File: src/rtl/alu_control_def.sv
// Shared ALU control codes and the EX/MEM control bundle.
// Operation classes are contiguous code ranges.
package alu_control_def;

    localparam logic [4:0] ALUCTRL_ADD    = 5'd0;
    localparam logic [4:0] ALUCTRL_SUB    = 5'd1;
    localparam logic [4:0] ALUCTRL_AND    = 5'd2;
    localparam logic [4:0] ALUCTRL_OR     = 5'd3;
    localparam logic [4:0] ALUCTRL_XOR    = 5'd4;
    localparam logic [4:0] ALUCTRL_SLL    = 5'd5;
    localparam logic [4:0] ALUCTRL_SRL    = 5'd6;
    localparam logic [4:0] ALUCTRL_SRA    = 5'd7;
    localparam logic [4:0] ALUCTRL_SLT    = 5'd8;
    localparam logic [4:0] ALUCTRL_SLTU   = 5'd9;
    localparam logic [4:0] ALUCTRL_BEQ    = 5'd10;
    localparam logic [4:0] ALUCTRL_BNE    = 5'd11;
    localparam logic [4:0] ALUCTRL_BLT    = 5'd12;
    localparam logic [4:0] ALUCTRL_BGE    = 5'd13;
    localparam logic [4:0] ALUCTRL_BLTU   = 5'd14;
    localparam logic [4:0] ALUCTRL_BGEU   = 5'd15;
    localparam logic [4:0] ALUCTRL_JAL    = 5'd16;
    localparam logic [4:0] ALUCTRL_JALR   = 5'd17;
    localparam logic [4:0] ALUCTRL_MUL    = 5'd18;
    localparam logic [4:0] ALUCTRL_MULH   = 5'd19;
    localparam logic [4:0] ALUCTRL_MULHSU = 5'd20;
    localparam logic [4:0] ALUCTRL_MULHU  = 5'd21;
    localparam logic [4:0] ALUCTRL_DIV    = 5'd22;
    localparam logic [4:0] ALUCTRL_DIVU   = 5'd23;
    localparam logic [4:0] ALUCTRL_REM    = 5'd24;
    localparam logic [4:0] ALUCTRL_REMU   = 5'd25;

    localparam logic [4:0] ALUCTRL_MD_LO = ALUCTRL_MUL;
    localparam logic [4:0] ALUCTRL_MD_HI = ALUCTRL_REMU;
    localparam logic [4:0] ALUCTRL_BR_LO = ALUCTRL_BEQ;
    localparam logic [4:0] ALUCTRL_BR_HI = ALUCTRL_JALR;

    typedef struct packed {
        logic       valid;
        logic       regwrite;
        logic       memread;
        logic       memwrite;
        logic       taken;
        logic [4:0] rd;
    } ex_mem_ctl_t;

endpackage

File: src/rtl/ex_mem_reg.sv
// Pipeline register slot: loads a bundle, or a bubble that
// clears every control bit.
module ex_mem_reg
    import alu_control_def::*;
#(
    parameter int XLEN = 32
) (
    input  logic            clk,
    input  logic            rst_n,
    input  logic            load,
    input  logic            bubble,
    input  ex_mem_ctl_t     ctl_d,
    input  logic [XLEN-1:0] result_d,
    input  logic [XLEN-1:0] wdata_d,
    output ex_mem_ctl_t     ctl_q,
    output logic [XLEN-1:0] result_q,
    output logic [XLEN-1:0] wdata_q
);

    always_ff @(posedge clk or negedge rst_n) begin
        if (!rst_n) begin
            ctl_q    <= '0;
            result_q <= '0;
            wdata_q  <= '0;
        end else if (load) begin
            ctl_q    <= bubble ? '0 : ctl_d;
            result_q <= result_d;
            wdata_q  <= wdata_d;
        end
    end

endmodule

File: src/rtl/ex_stage_ctrl.sv
// EX stage control: sequences multi-cycle mult/div, parks a
// finished result in a skid slot while MEM is stalled.
module ex_stage_ctrl
    import alu_control_def::*;
#(
    parameter int XLEN   = 32,
    parameter int CTRL_W = 5
) (
    input  logic              clk,
    input  logic              rst_n,
    input  logic              ex_valid,
    input  logic [CTRL_W-1:0] ex_alu_ctrl,
    input  logic [4:0]        ex_rd,
    input  logic              ex_regwrite,
    input  logic              ex_memread,
    input  logic              ex_memwrite,
    input  logic [XLEN-1:0]   ex_wdata,
    input  logic [XLEN-1:0]   alu_result,
    input  logic              alu_is_zero,
    input  logic              alu_ready,
    input  logic              mem_stall,
    output logic [CTRL_W-1:0] alu_ctrl_o,
    output logic              stall_ex,
    output logic              mem_valid,
    output logic              mem_regwrite,
    output logic              mem_memread,
    output logic              mem_memwrite,
    output logic              mem_taken,
    output logic [4:0]        mem_rd,
    output logic [XLEN-1:0]   mem_result,
    output logic [XLEN-1:0]   mem_wdata
);

    typedef enum logic [1:0] {RUN, WAIT_MD, HOLD} state_t;

    state_t state;
    state_t nxt;

    logic md_op;
    logic br_op;
    logic stall;
    logic em_load;
    logic em_bubble;
    logic skid_load;

    ex_mem_ctl_t     ex_ctl;
    ex_mem_ctl_t     em_ctl_d;
    ex_mem_ctl_t     em_ctl;
    ex_mem_ctl_t     skid_ctl;
    logic [XLEN-1:0] em_res_d;
    logic [XLEN-1:0] em_wd_d;
    logic [XLEN-1:0] skid_res;
    logic [XLEN-1:0] skid_wd;

    assign md_op = (int'(ex_alu_ctrl) >= int'(ALUCTRL_MD_LO))
                && (int'(ex_alu_ctrl) <= int'(ALUCTRL_MD_HI));
    assign br_op = (int'(ex_alu_ctrl) >= int'(ALUCTRL_BR_LO))
                && (int'(ex_alu_ctrl) <= int'(ALUCTRL_BR_HI));

    assign ex_ctl = '{
        valid:    ex_valid,
        regwrite: ex_regwrite,
        memread:  ex_memread,
        memwrite: ex_memwrite,
        taken:    ex_valid & alu_is_zero & br_op,
        rd:       ex_rd
    };

    always_ff @(posedge clk or negedge rst_n) begin
        if (!rst_n) state <= RUN;
        else        state <= nxt;
    end

    always_comb begin
        nxt = state;
        unique case (state)
            RUN:     if (ex_valid && md_op) nxt = WAIT_MD;
            WAIT_MD: if (alu_ready) nxt = mem_stall ? HOLD : RUN;
            HOLD:    if (!mem_stall) nxt = RUN;
            default: nxt = RUN;
        endcase
    end

    always_comb begin
        stall     = 1'b0;
        em_load   = 1'b0;
        em_bubble = 1'b0;
        skid_load = 1'b0;
        unique case (state)
            RUN: begin
                if (ex_valid && md_op) begin
                    stall     = 1'b1;
                    em_load   = !mem_stall;
                    em_bubble = 1'b1;
                end else if (mem_stall) begin
                    stall = 1'b1;
                end else begin
                    em_load   = 1'b1;
                    em_bubble = !ex_valid;
                end
            end
            WAIT_MD: begin
                if (!alu_ready) begin
                    stall     = 1'b1;
                    em_load   = !mem_stall;
                    em_bubble = 1'b1;
                end else if (!mem_stall) begin
                    em_load = 1'b1;
                end else begin
                    skid_load = 1'b1;
                end
            end
            HOLD: begin
                stall   = 1'b1;
                em_load = !mem_stall;
            end
            default: ;
        endcase
    end

    // Draining the skid slot takes priority over anything in ID/EX
    assign em_ctl_d = (state == HOLD) ? skid_ctl : ex_ctl;
    assign em_res_d = (state == HOLD) ? skid_res : alu_result;
    assign em_wd_d  = (state == HOLD) ? skid_wd  : ex_wdata;

    ex_mem_reg #(.XLEN(XLEN)) u_skid (
        .clk      (clk),
        .rst_n    (rst_n),
        .load     (skid_load),
        .bubble   (1'b0),
        .ctl_d    (ex_ctl),
        .result_d (alu_result),
        .wdata_d  (ex_wdata),
        .ctl_q    (skid_ctl),
        .result_q (skid_res),
        .wdata_q  (skid_wd)
    );

    ex_mem_reg #(.XLEN(XLEN)) u_ex_mem (
        .clk      (clk),
        .rst_n    (rst_n),
        .load     (em_load),
        .bubble   (em_bubble),
        .ctl_d    (em_ctl_d),
        .result_d (em_res_d),
        .wdata_d  (em_wd_d),
        .ctl_q    (em_ctl),
        .result_q (mem_result),
        .wdata_q  (mem_wdata)
    );

    assign stall_ex     = stall & rst_n;
    assign alu_ctrl_o   = (ex_valid && state != HOLD)
                        ? ex_alu_ctrl : CTRL_W'(ALUCTRL_ADD);
    assign mem_valid    = em_ctl.valid;
    assign mem_regwrite = em_ctl.regwrite;
    assign mem_memread  = em_ctl.memread;
    assign mem_memwrite = em_ctl.memwrite;
    assign mem_taken    = em_ctl.taken;
    assign mem_rd       = em_ctl.rd;

endmodule
File: config.mk
export PLATFORM = ihp-sg13g2
export DESIGN_NAME = ex_stage_ctrl
export DESIGN_NICKNAME = d
export VERILOG_FILES = /design/src/rtl/alu_control_def.sv /design/src/rtl/ex_mem_reg.sv /design/src/rtl/ex_stage_ctrl.sv
export SDC_FILE = /design/constraint.sdc
export NUM_CORES = 1
export LEC_CHECK = 0
export BUFFER_PORTS_ARGS = -buffer_cell sg13g2_buf_1
export CAP_MARGIN = 40
export CORE_ASPECT_RATIO = 1.2
export CORE_MARGIN = 30
export CORE_UTILIZATION = 47
export CTS_BUF_LIST = sg13g2_buf_2 sg13g2_buf_4 sg13g2_buf_8
export CTS_CLUSTER_SIZE = 7
export DETAILED_ROUTE_END_ITERATION = 8
export GPL_ROUTABILITY_DRIVEN = 0
export PLACE_DENSITY = 0.71
export SLEW_MARGIN = 20
export SYNTH_ARGS = -nofsm -noshare
export SYNTH_HDL_FRONTEND = slang
export SYNTH_SLANG_ARGS = --single-unit
export TNS_END_PERCENT = 10
File: constraint.sdc
create_clock -name clk -period 1.1 [get_ports clk]
set_clock_uncertainty 0.1 [all_clocks]
set_input_delay 0.165 -clock clk [delete_from_list [all_inputs] [get_ports clk]]
set_output_delay 0.165 -clock clk [all_outputs]
set_load 0.01 [all_outputs]
==> results.json, run 1 <==
{
  "finalSetupViolations": 78,
  "path_buf_inv": 3,
  "core-area_um2": 25540,
  "syn2layout_area_growth_pct": 40.87,
  "path_depth": 6,
  "p_int_mw": 13.86,
  "cts_sinks": 150,
  "dp_cells": 834,
  "hpwl_um": 21860,
  "crit_family": "buffers and inverters",
  "grt_pass1_vias": 6071,
  "worstPathRequired_ns": 0.83,
  "period_share_pct": 113.7,
  "switching_share_pct": 18.19,
  "clockBufferDepth": 3,
  "rsz0062_at_grt": "yes",
  "setup_slack_ns": -0.1507,
  "pwr-share-seq_pct": 57.5,
  "final_cell_mix": "buf_1, dfrbpq_1, buf_8",
  "htree_levels": 5,
  "grt_pass1_wl_um": 43620,
  "regArea_um2": 7352,
  "die_area_um2": 49150,
  "syn-cell-area_um2": 12260,
  "clkPwrFrac_pct": 29.6,
  "fmax_ghz": 0.7995,
  "syn-instance-count": 589,
  "multi_input_comb_area_um2": 4264,
  "slowest_stage": "dfrbpq_2",
  "fill_cells": 1147,
  "start_kind": "flop",
  "min_period_ns": 1.251,
  "powerDensity_nw_per_um2": 980.6,
  "vias_per_cell": 5.771,
  "diodes": 0,
  "hold_viol_final": 0,
  "end_kind": "output pin",
  "ys_seq_area_share_pct": 59.93,
  "placementRows": 46,
  "placed_area_um2": 14410,
  "cts_root_buf": "buf_8",
  "io_pins": 163,
  "routed_wl_um": 28780,
  "die_h_um": 236.9,
  "first_pass_iters": 4,
  "portBuffers": 162,
  "finalInstanceArea_um2": 17270,
  "worstRegToRegCells": 7,
  "yosys_register_bits": 150,
  "track_usage_pct": 7.801,
  "fin_tns_setup_ns": -3.989,
  "ys_warn_count": 1,
  "synth.net_count": 672,
  "antenna_found_initial": 0,
  "max_slew_margin_pct": 91.25,
  "hp-class": "input port to flop",
  "nets": 1056,
  "switchingPower_mw": 3.082,
  "min_path_cells": 3,
  "p_leak_nw": 684.6,
  "status": "complete, but fails checks",
  "slew_viol_final": 0,
  "drv_fanout": 1,
  "worstSetupPathType": "flop to output pin",
  "antenna_left": 0,
  "fp.dieW_um": 207.4,
  "grt_max_degree": 17,
  "clock_latency_ns": 0.30,
  "syn_avg_cell_area_um2": 20.82,
  "finalCoreUtilization_pct": 67.63,
  "p_comb_share_pct": 12.9,
  "grt.overflow.total": 0,
  "dr.first_iter.drc_count": 226,
  "synthDistinctLibCells": 23,
  "crit_chain": "inv_2, buf_1, a21oi_1, nand2_1, o21ai_1, buf_2",
  "max_stage_delay_ns": 0.21,
  "drc": 0,
  "tightestPinTransition_ns": 0.2195,
  "dr_total_vias": 5661,
  "cts_inserted_buffers": 49,
  "violations": "max-fanout violations, negative setup slack",
  "tap_cells": 0,
  "tritoncts": "built",
  "cp.arrival_ns": 0.99,
  "layout-drive-gt1-share_pct": 16.11,
  "power_mw": 16.94,
  "final_common_cell": "buf_1",
  "ir_worst_vdd_mv": 11.15,
  "layout.cells.non_filler": 981,
  "crit_fanout": 4,
  "initial_core_util_pct": 48.01,
  "clk_pin_slew_ns": 0.03,
  "drv_cap": 0,
  "wl_per_cell_um": 29.34
}
per-layer routing:
layer / vias up / wire length [um] / track usage (%)
Metal1: 2916 / - / -
Metal5: - / 0 / 0
Metal2: 2643 / 15640 / 19.79
Metal3: 102 / 12570 / 12.11
Metal4: 0 / 575 / 0.1264
through the flow:
step	hold slack, ns	worst slack [ns]
after global routing	0.03914	-0.2000
final	0.02327	-0.1507
after detailed placement	0.1739	-0.1119
after CTS	0.005782	-0.1380
after global placement	0.1701	-0.08110
after floorplan	0.1620	0.1033
synthesized netlist by cell type (all sizes together):
library cell / n / area share [%]
dfrbpq: 150 / 60
nand2b: 1 / 0.074
and2: 79 / 5.8
nor2b: 3 / 0.25
a21oi: 67 / 5.0
xnor2: 1 / 0.12
buf: 43 / 5.2
nor3: 1 / 0.074
o21ai: 68 / 5.0
nor2: 3 / 0.18
nand4: 2 / 0.18
nand2: 69 / 4.1
a21o: 12 / 1.2
inv: 3 / 0.15
a22oi: 3 / 0.27
mux2: 83 / 12
nand3: 1 / 0.074
worst register-to-register path, stage delays in order, from the launching register on:
cell,delay [ns]
dfrbpq_2,0.20
buf_2,0.11
buf_1,0.09
mux2_1,0.16
o21ai_1,0.13
a21oi_2,0.07
buf_8,0.11
a21o_1,0.11
path summary, 6_finish.rpt:
path / startpoint / end / slack [ns]
worst min-delay path: mem_stall / state[1]$_DFFE_PN0P_ / 0.02
max in group asynchronous: rst_n / u_skid.result_q[5]$_DFFE_PN0P_ / 0.43
worst max-delay path: state[1]$_DFFE_PN0P_ / stall_ex / -0.15
worst max register to register: state[0]$_DFFE_PN0P_ / u_ex_mem.ctl_q[3]$_DFFE_PN0P_ / -0.09
worst min register to register: u_ex_mem.result_q[7]$_DFFE_PN0P_ / u_ex_mem.result_q[7]$_DFFE_PN0P_ / 0.18
min in group asynchronous: rst_n / u_skid.result_q[29]$_DFFE_PN0P_ / 0.26
logic make-up (layout without fill, tap and decap cells):
group / Yosys count / after routing / synth area share (%)
AOI/OAI and AO/OA: 150 / 150 / 11.54
xor gates and xnor gates: 1 / 1 / 0.1184
buffers and inverters: 46 / 438 / 5.371
DFF: 150 / 150 / 59.93
muxes: 83 / 83 / 12.28
and+or+nand+nor: 159 / 159 / 10.76
layout make-up:
type	instances	share of cell area, %
Clock buffer	49	6.691
Clock inverter	10	0.3151
Inverter	3	0.1050
Multi-Input combinational cell	393	24.68
Sequential cell	150	42.56
Timing Repair Buffer	376	25.64
what timing repair did:
item | in CTS | in global routing
hold buffers | 73 | 0
setup buffers | 13 | 2
endpoints found under the hold margin | 128 | 0
setup endpoints to repair | 143 | 155
resized for setup | 47 | 10
pin swaps | 6 | 5
flip-flops by register name, summed over array words and instances (netlist names):
name,flops
u_ex_mem.result_q,32
u_ex_mem.ctl_q,10
u_skid.ctl_q,10
u_ex_mem.wdata_q,32
u_skid.result_q,32
u_skid.wdata_q,32
state,2
power groups by stage:
stage               Clock, mW  Sequential [mW]  Combinational, mW
floorplan                   0             9.71               1.09
global placement            0             9.73               1.86
detailed placement          0             9.79               1.92
CTS                      5.06             9.75               2.19
global route             5.33             9.85               2.39
finish                   5.01             9.74               2.18
Note: power is estimated with default switching activity, not from simulation.
==> run 2: changes to the inputs <==
HOLD_SLACK_MARGIN = 0.12   (was default)
SLEW_MARGIN = default   (was 20)
==> run 2 against run 1 <==
Net effect: the flow still finishes with violations (max-fanout violations, negative setup slack); worst setup slack improved by 0.0011 ns; non-clock buffer count rose by 2; critical endpoint unchanged; critical path depth did not move; final cell count rose by 0.20%; clock power barely moved; register-to-register slack barely moved.
==> results.json, run 2 (synthesis gave the netlist of run 1 again) <==
{
  "grt_max_degree": 17,
  "initial_core_util_pct": 48.01,
  "finalSetupViolations": 78,
  "cp.arrival_ns": 0.98,
  "status": "complete, but fails checks",
  "power_mw": 16.95,
  "track_usage_pct": 7.837,
  "setup_slack_ns": -0.1496,
  "clock_latency_ns": 0.30,
  "max_slew_margin_pct": 91.34,
  "vias_per_cell": 5.787,
  "final_common_cell": "buf_1",
  "io_pins": 163,
  "worstSetupPathType": "flop to output pin",
  "htree_levels": 5,
  "portBuffers": 162,
  "drc": 0,
  "period_share_pct": 113.6,
  "core-area_um2": 25540,
  "wl_per_cell_um": 29.41,
  "fill_cells": 1148,
  "crit_chain": "inv_2, buf_1, a21oi_1, nand2_1, o21ai_1, buf_2",
  "multi_input_comb_area_um2": 4264,
  "cts_root_buf": "buf_8",
  "cts_inserted_buffers": 49,
  "die_area_um2": 49150,
  "max_stage_delay_ns": 0.21,
  "die_h_um": 236.9,
  "slowest_stage": "dfrbpq_2",
  "finalInstanceArea_um2": 17310,
  "hp-class": "flop to flop",
  "routed_wl_um": 28910,
  "drv_cap": 0,
  "layout-drive-gt1-share_pct": 16.07,
  "grt_pass1_wl_um": 43830,
  "fin_tns_setup_ns": -4.148,
  "tightestPinTransition_ns": 0.2172,
  "min_period_ns": 1.250,
  "clockBufferDepth": 3,
  "drv_fanout": 1,
  "diodes": 0,
  "ir_worst_vdd_mv": 10.69,
  "tap_cells": 0,
  "cts_sinks": 150,
  "powerDensity_nw_per_um2": 979.2,
  "dr.first_iter.drc_count": 248,
  "final_cell_mix": "buf_1, dfrbpq_1, buf_8",
  "dr_total_vias": 5689,
  "end_kind": "output pin",
  "hpwl_um": 21860,
  "wl_metal3_um": 12580,
  "violations": "max-fanout violations, negative setup slack",
  "grt_pass1_vias": 6080,
  "worstPathRequired_ns": 0.83,
  "nets": 1058,
  "antenna_left": 0,
  "antenna_found_initial": 0,
  "fmax_ghz": 0.8003,
  "start_kind": "flop",
  "regArea_um2": 7352,
  "hold_viol_final": 0,
  "grt.overflow.total": 0,
  "placementRows": 46,
  "first_pass_iters": 4,
  "syn2layout_area_growth_pct": 41.14,
  "metal4_length_um": 572,
  "slew_viol_final": 0,
  "wl_metal2_um": 15760,
  "placed_area_um2": 14410,
  "fp.dieW_um": 207.4,
  "tritoncts": "built",
  "p_leak_nw": 682.7,
  "clk_pin_slew_ns": 0.03,
  "crit_fanout": 4,
  "rsz0062_at_grt": "yes"
}
-- run 2: changes by cell type in the layout (fill, tap and decap cells not counted), sizes merged --
| cell | delta |
|---|---|
| dlygate4sd3 | +2 |
-- run 2: path summary, 6_finish.rpt --
check	startpoint	to	cells after the start	slack [ns]
setup / recovery	state[1]$_DFFE_PN0P_	stall_ex	6	-0.15
hold / removal	u_ex_mem.result_q[7]$_DFFE_PN0P_	u_ex_mem.result_q[7]$_DFFE_PN0P_	2	0.18
setup reg to reg	state[0]$_DFFE_PN0P_	u_ex_mem.ctl_q[3]$_DFFE_PN0P_	7	-0.09
hold reg to reg	u_ex_mem.result_q[7]$_DFFE_PN0P_	u_ex_mem.result_q[7]$_DFFE_PN0P_	2	0.18
max in group asynchronous	rst_n	u_skid.result_q[5]$_DFFE_PN0P_	3	0.43
min in group asynchronous	rst_n	u_skid.result_q[29]$_DFFE_PN0P_	2	0.26
-- run 2: through the flow --
stage | util (%) | std cells | setup WS [ns] | hold WS (ns)
after floorplan | - | 589 | 0.1033 | 0.1620
after detailed placement | 56.44 | 834 | -0.1119 | 0.1739
after global placement | 56.38 | 832 | -0.08110 | 0.1701
after global routing | 67.76 | 983 | -0.2000 | 0.1834
after CTS | 67.45 | 981 | -0.1379 | 0.1692
final | 67.76 | 983 | -0.1496 | 0.1795
-- run 2: timing repair --
item,in CTS,in global routing
pin swaps,6,5
setup endpoints to repair,143,155
hold endpoints to repair,148,0
hold buffers,75,0
cloned,0,0
gates resized for setup,47,10
setup buffers,13,2
-- run 2: area by class of cell --
class | count | share of cell area, %
Clock inverter | 10 | 0.3145
Multi-Input combinational cell | 393 | 24.64
Sequential cell | 150 | 42.48
Inverter | 3 | 0.1048
Clock buffer | 49 | 6.679
Timing Repair Buffer | 378 | 25.78
-- run 2: per-layer routing --
layer	vias to the layer above	global-route usage (%)	share of wire, %
Metal2	2657	19.94	54
Metal3	111	12.13	44
Metal1	2921	-	-
Metal5	-	0	0
Metal4	0	0.1264	2.0
-- run 2: critical path: cells and delay by family, from the launching register on --
family                 cells  cell delay [ns]
AO/OA/AOI/OAI              2             0.15
buffers and inverters      3             0.24
flip-flops                 1             0.21
AND/OR/NAND/NOR            1             0.08
-- run 2: power breakdown --
group | switching, mW | internal [mW]
Sequential | 0.467 | 9.28
Clock | 1.73 | 3.28
Combinational | 0.888 | 1.30
==> run 3: changes to the inputs <==
CORE_UTILIZATION = 50   (was 47)
PLACE_DENSITY = 0.75   (was 0.71)
==> run 3 against run 2 <==
Net effect: the run still ends with max-fanout violations, negative setup slack unresolved; sequential share of layout area is 0.58 points higher; non-clock buffer count is 12 lower; fmax is 1.0% higher; power is 0.16% lower; critical path type unchanged.
==> results.json, run 3 (synthesis gave the netlist of run 1 again) <==
{
  "antenna_left": 0,
  "drc": 0,
  "clockBufferDepth": 3,
  "finalInstanceArea_um2": 17070,
  "placed_area_um2": 14260,
  "crit_fanout": 5,
  "cts_inserted_buffers": 49,
  "final_common_cell": "buf_1",
  "track_usage_pct": 8.265,
  "metal3_usage_pct": 11.86,
  "max_slew_margin_pct": 90.34,
  "regArea_um2": 7352,
  "period_share_pct": 112.4,
  "hpwl_um": 21350,
  "drv_fanout": 1,
  "layout-drive-gt1-share_pct": 16.99,
  "start_kind": "flop",
  "worstSetupPathType": "flop to output pin",
  "portBuffers": 162,
  "finalSetupViolations": 12,
  "syn2layout_area_growth_pct": 39.24,
  "end_kind": "output pin",
  "clock_latency_ns": 0.30,
  "grt_use_metal4_pct": 0.3237,
  "first_pass_iters": 4,
  "multi_input_comb_area_um2": 4355,
  "fp.dieW_um": 203.0,
  "die_h_um": 231.5,
  "final_cell_mix": "buf_1, dfrbpq_1, mux2_1, buf_8, and2_1",
  "grt.overflow.total": 0,
  "ir_worst_vdd_mv": 19.39,
  "dr.first_iter.drc_count": 278,
  "finalCoreUtilization_pct": 70.41,
  "min_period_ns": 1.237,
  "metal2_usage_pct": 22.04,
  "wl_per_cell_um": 30.27,
  "fmax_ghz": 0.8086,
  "initial_core_util_pct": 50.56,
  "grt_pass1_wl_um": 44800,
  "io_pins": 163,
  "tritoncts": "built",
  "status": "complete, but fails checks",
  "cp.arrival_ns": 0.97,
  "hp-class": "input port to asynchronous set/reset pin",
  "cts_root_buf": "buf_8",
  "antenna_found_initial": 0,
  "grt_max_degree": 17,
  "tap_cells": 0,
  "power_mw": 16.92,
  "worstPathRequired_ns": 0.83,
  "dr_total_vias": 5790,
  "core-area_um2": 24250,
  "grt_pass1_vias": 6190,
  "rsz0062_at_grt": "yes",
  "powerDensity_nw_per_um2": 990.9,
  "diodes": 0,
  "violations": "max-fanout violations, negative setup slack",
  "placementRows": 45,
  "htree_levels": 5,
  "nets": 1046,
  "die_area_um2": 46990,
  "top_usage_layer": "Metal2",
  "tightestPinTransition_ns": 0.2422,
  "slew_viol_final": 0,
  "routed_wl_um": 29400,
  "setup_slack_ns": -0.1366,
  "fill_cells": 1011,
  "drv_cap": 0,
  "clk_pin_slew_ns": 0.03,
  "hold_viol_final": 0,
  "vias_per_cell": 5.963,
  "cts_sinks": 150,
  "place_ws_ns": -0.1101,
  "p_leak_nw": 617.5
}
==> run 3: cell count changes in the layout (fill, tap and decap cells not counted), sizes merged <==
cell | previous run | this run
buf | 352 | 339
dlygate4sd3 | 75 | 76
==> run 3: metal layers <==
layer | up-vias | share of wire, % | wire [um]
Metal1 | 2899 | - | -
Metal2 | 2779 | 57 | 16880
Metal3 | 112 | 40 | 11860
Metal4 | 0 | 2.2 | 655
Metal5 | - | 0 | 0
==> run 3: worst max-delay path: stages, from the launching register on <==
cell,delay (ns)
dfrbpq_2,0.19
buf_2,0.09
nor2_1,0.07
a22oi_1,0.08
o21ai_1,0.13
buf_2,0.13
==> run 3: area by class of cell <==
type	instances	share of cell area, %
Clock buffer	49	6.769
Multi-Input combinational cell	393	25.50
Clock inverter	10	0.3188
Timing Repair Buffer	366	24.24
Inverter	3	0.1063
Sequential cell	150	43.06
==> run 3: final timing paths <==
check,startpoint,end,slack (ns),cells past startpoint
setup / recovery,state[0]$_DFFE_PN0P_,stall_ex,-0.14,5
hold / removal,rst_n,state[1]$_DFFE_PN0P_,0.11,2
setup reg to reg,state[1]$_DFFE_PN0P_,u_ex_mem.result_q[8]$_DFFE_PN0P_,-0.03,7
hold reg to reg,u_ex_mem.result_q[4]$_DFFE_PN0P_,u_ex_mem.result_q[4]$_DFFE_PN0P_,0.18,2
max in group asynchronous,rst_n,u_ex_mem.result_q[4]$_DFFE_PN0P_,0.30,5
min in group clk,u_ex_mem.result_q[4]$_DFFE_PN0P_,u_ex_mem.result_q[4]$_DFFE_PN0P_,0.18,2
==> run 3: stage by stage <==
stage	hold WS [ns]	TNS (ns)	instances
after floorplan	0.1620	0	589
after global placement	0.1695	-0.003716	825
after detailed placement	0.1740	-1.831	828
after CTS	0.1274	-7.276	971
after global routing	0.1238	-3.149	971
final	0.1147	-0.6400	971
==> run 3: timing repair <==
item | 4_1_cts | 5_1_grt
endpoints found under the hold margin | 148 | 0
setup buffers | 8 | 5
endpoints found under the setup margin | 69 | 150
pin swaps | 7 | 8
cloned | 0 | 0
hold buffers | 76 | 0
resized for setup | 31 | 34
==> run 3: where the power goes <==
| group | internal (mW) | switching, mW |
|---|---|---|
| Combinational | 1.26 | 0.901 |
| Clock | 3.28 | 1.72 |
| Sequential | 9.28 | 0.475 |
| Total | 13.8 | 3.10 |
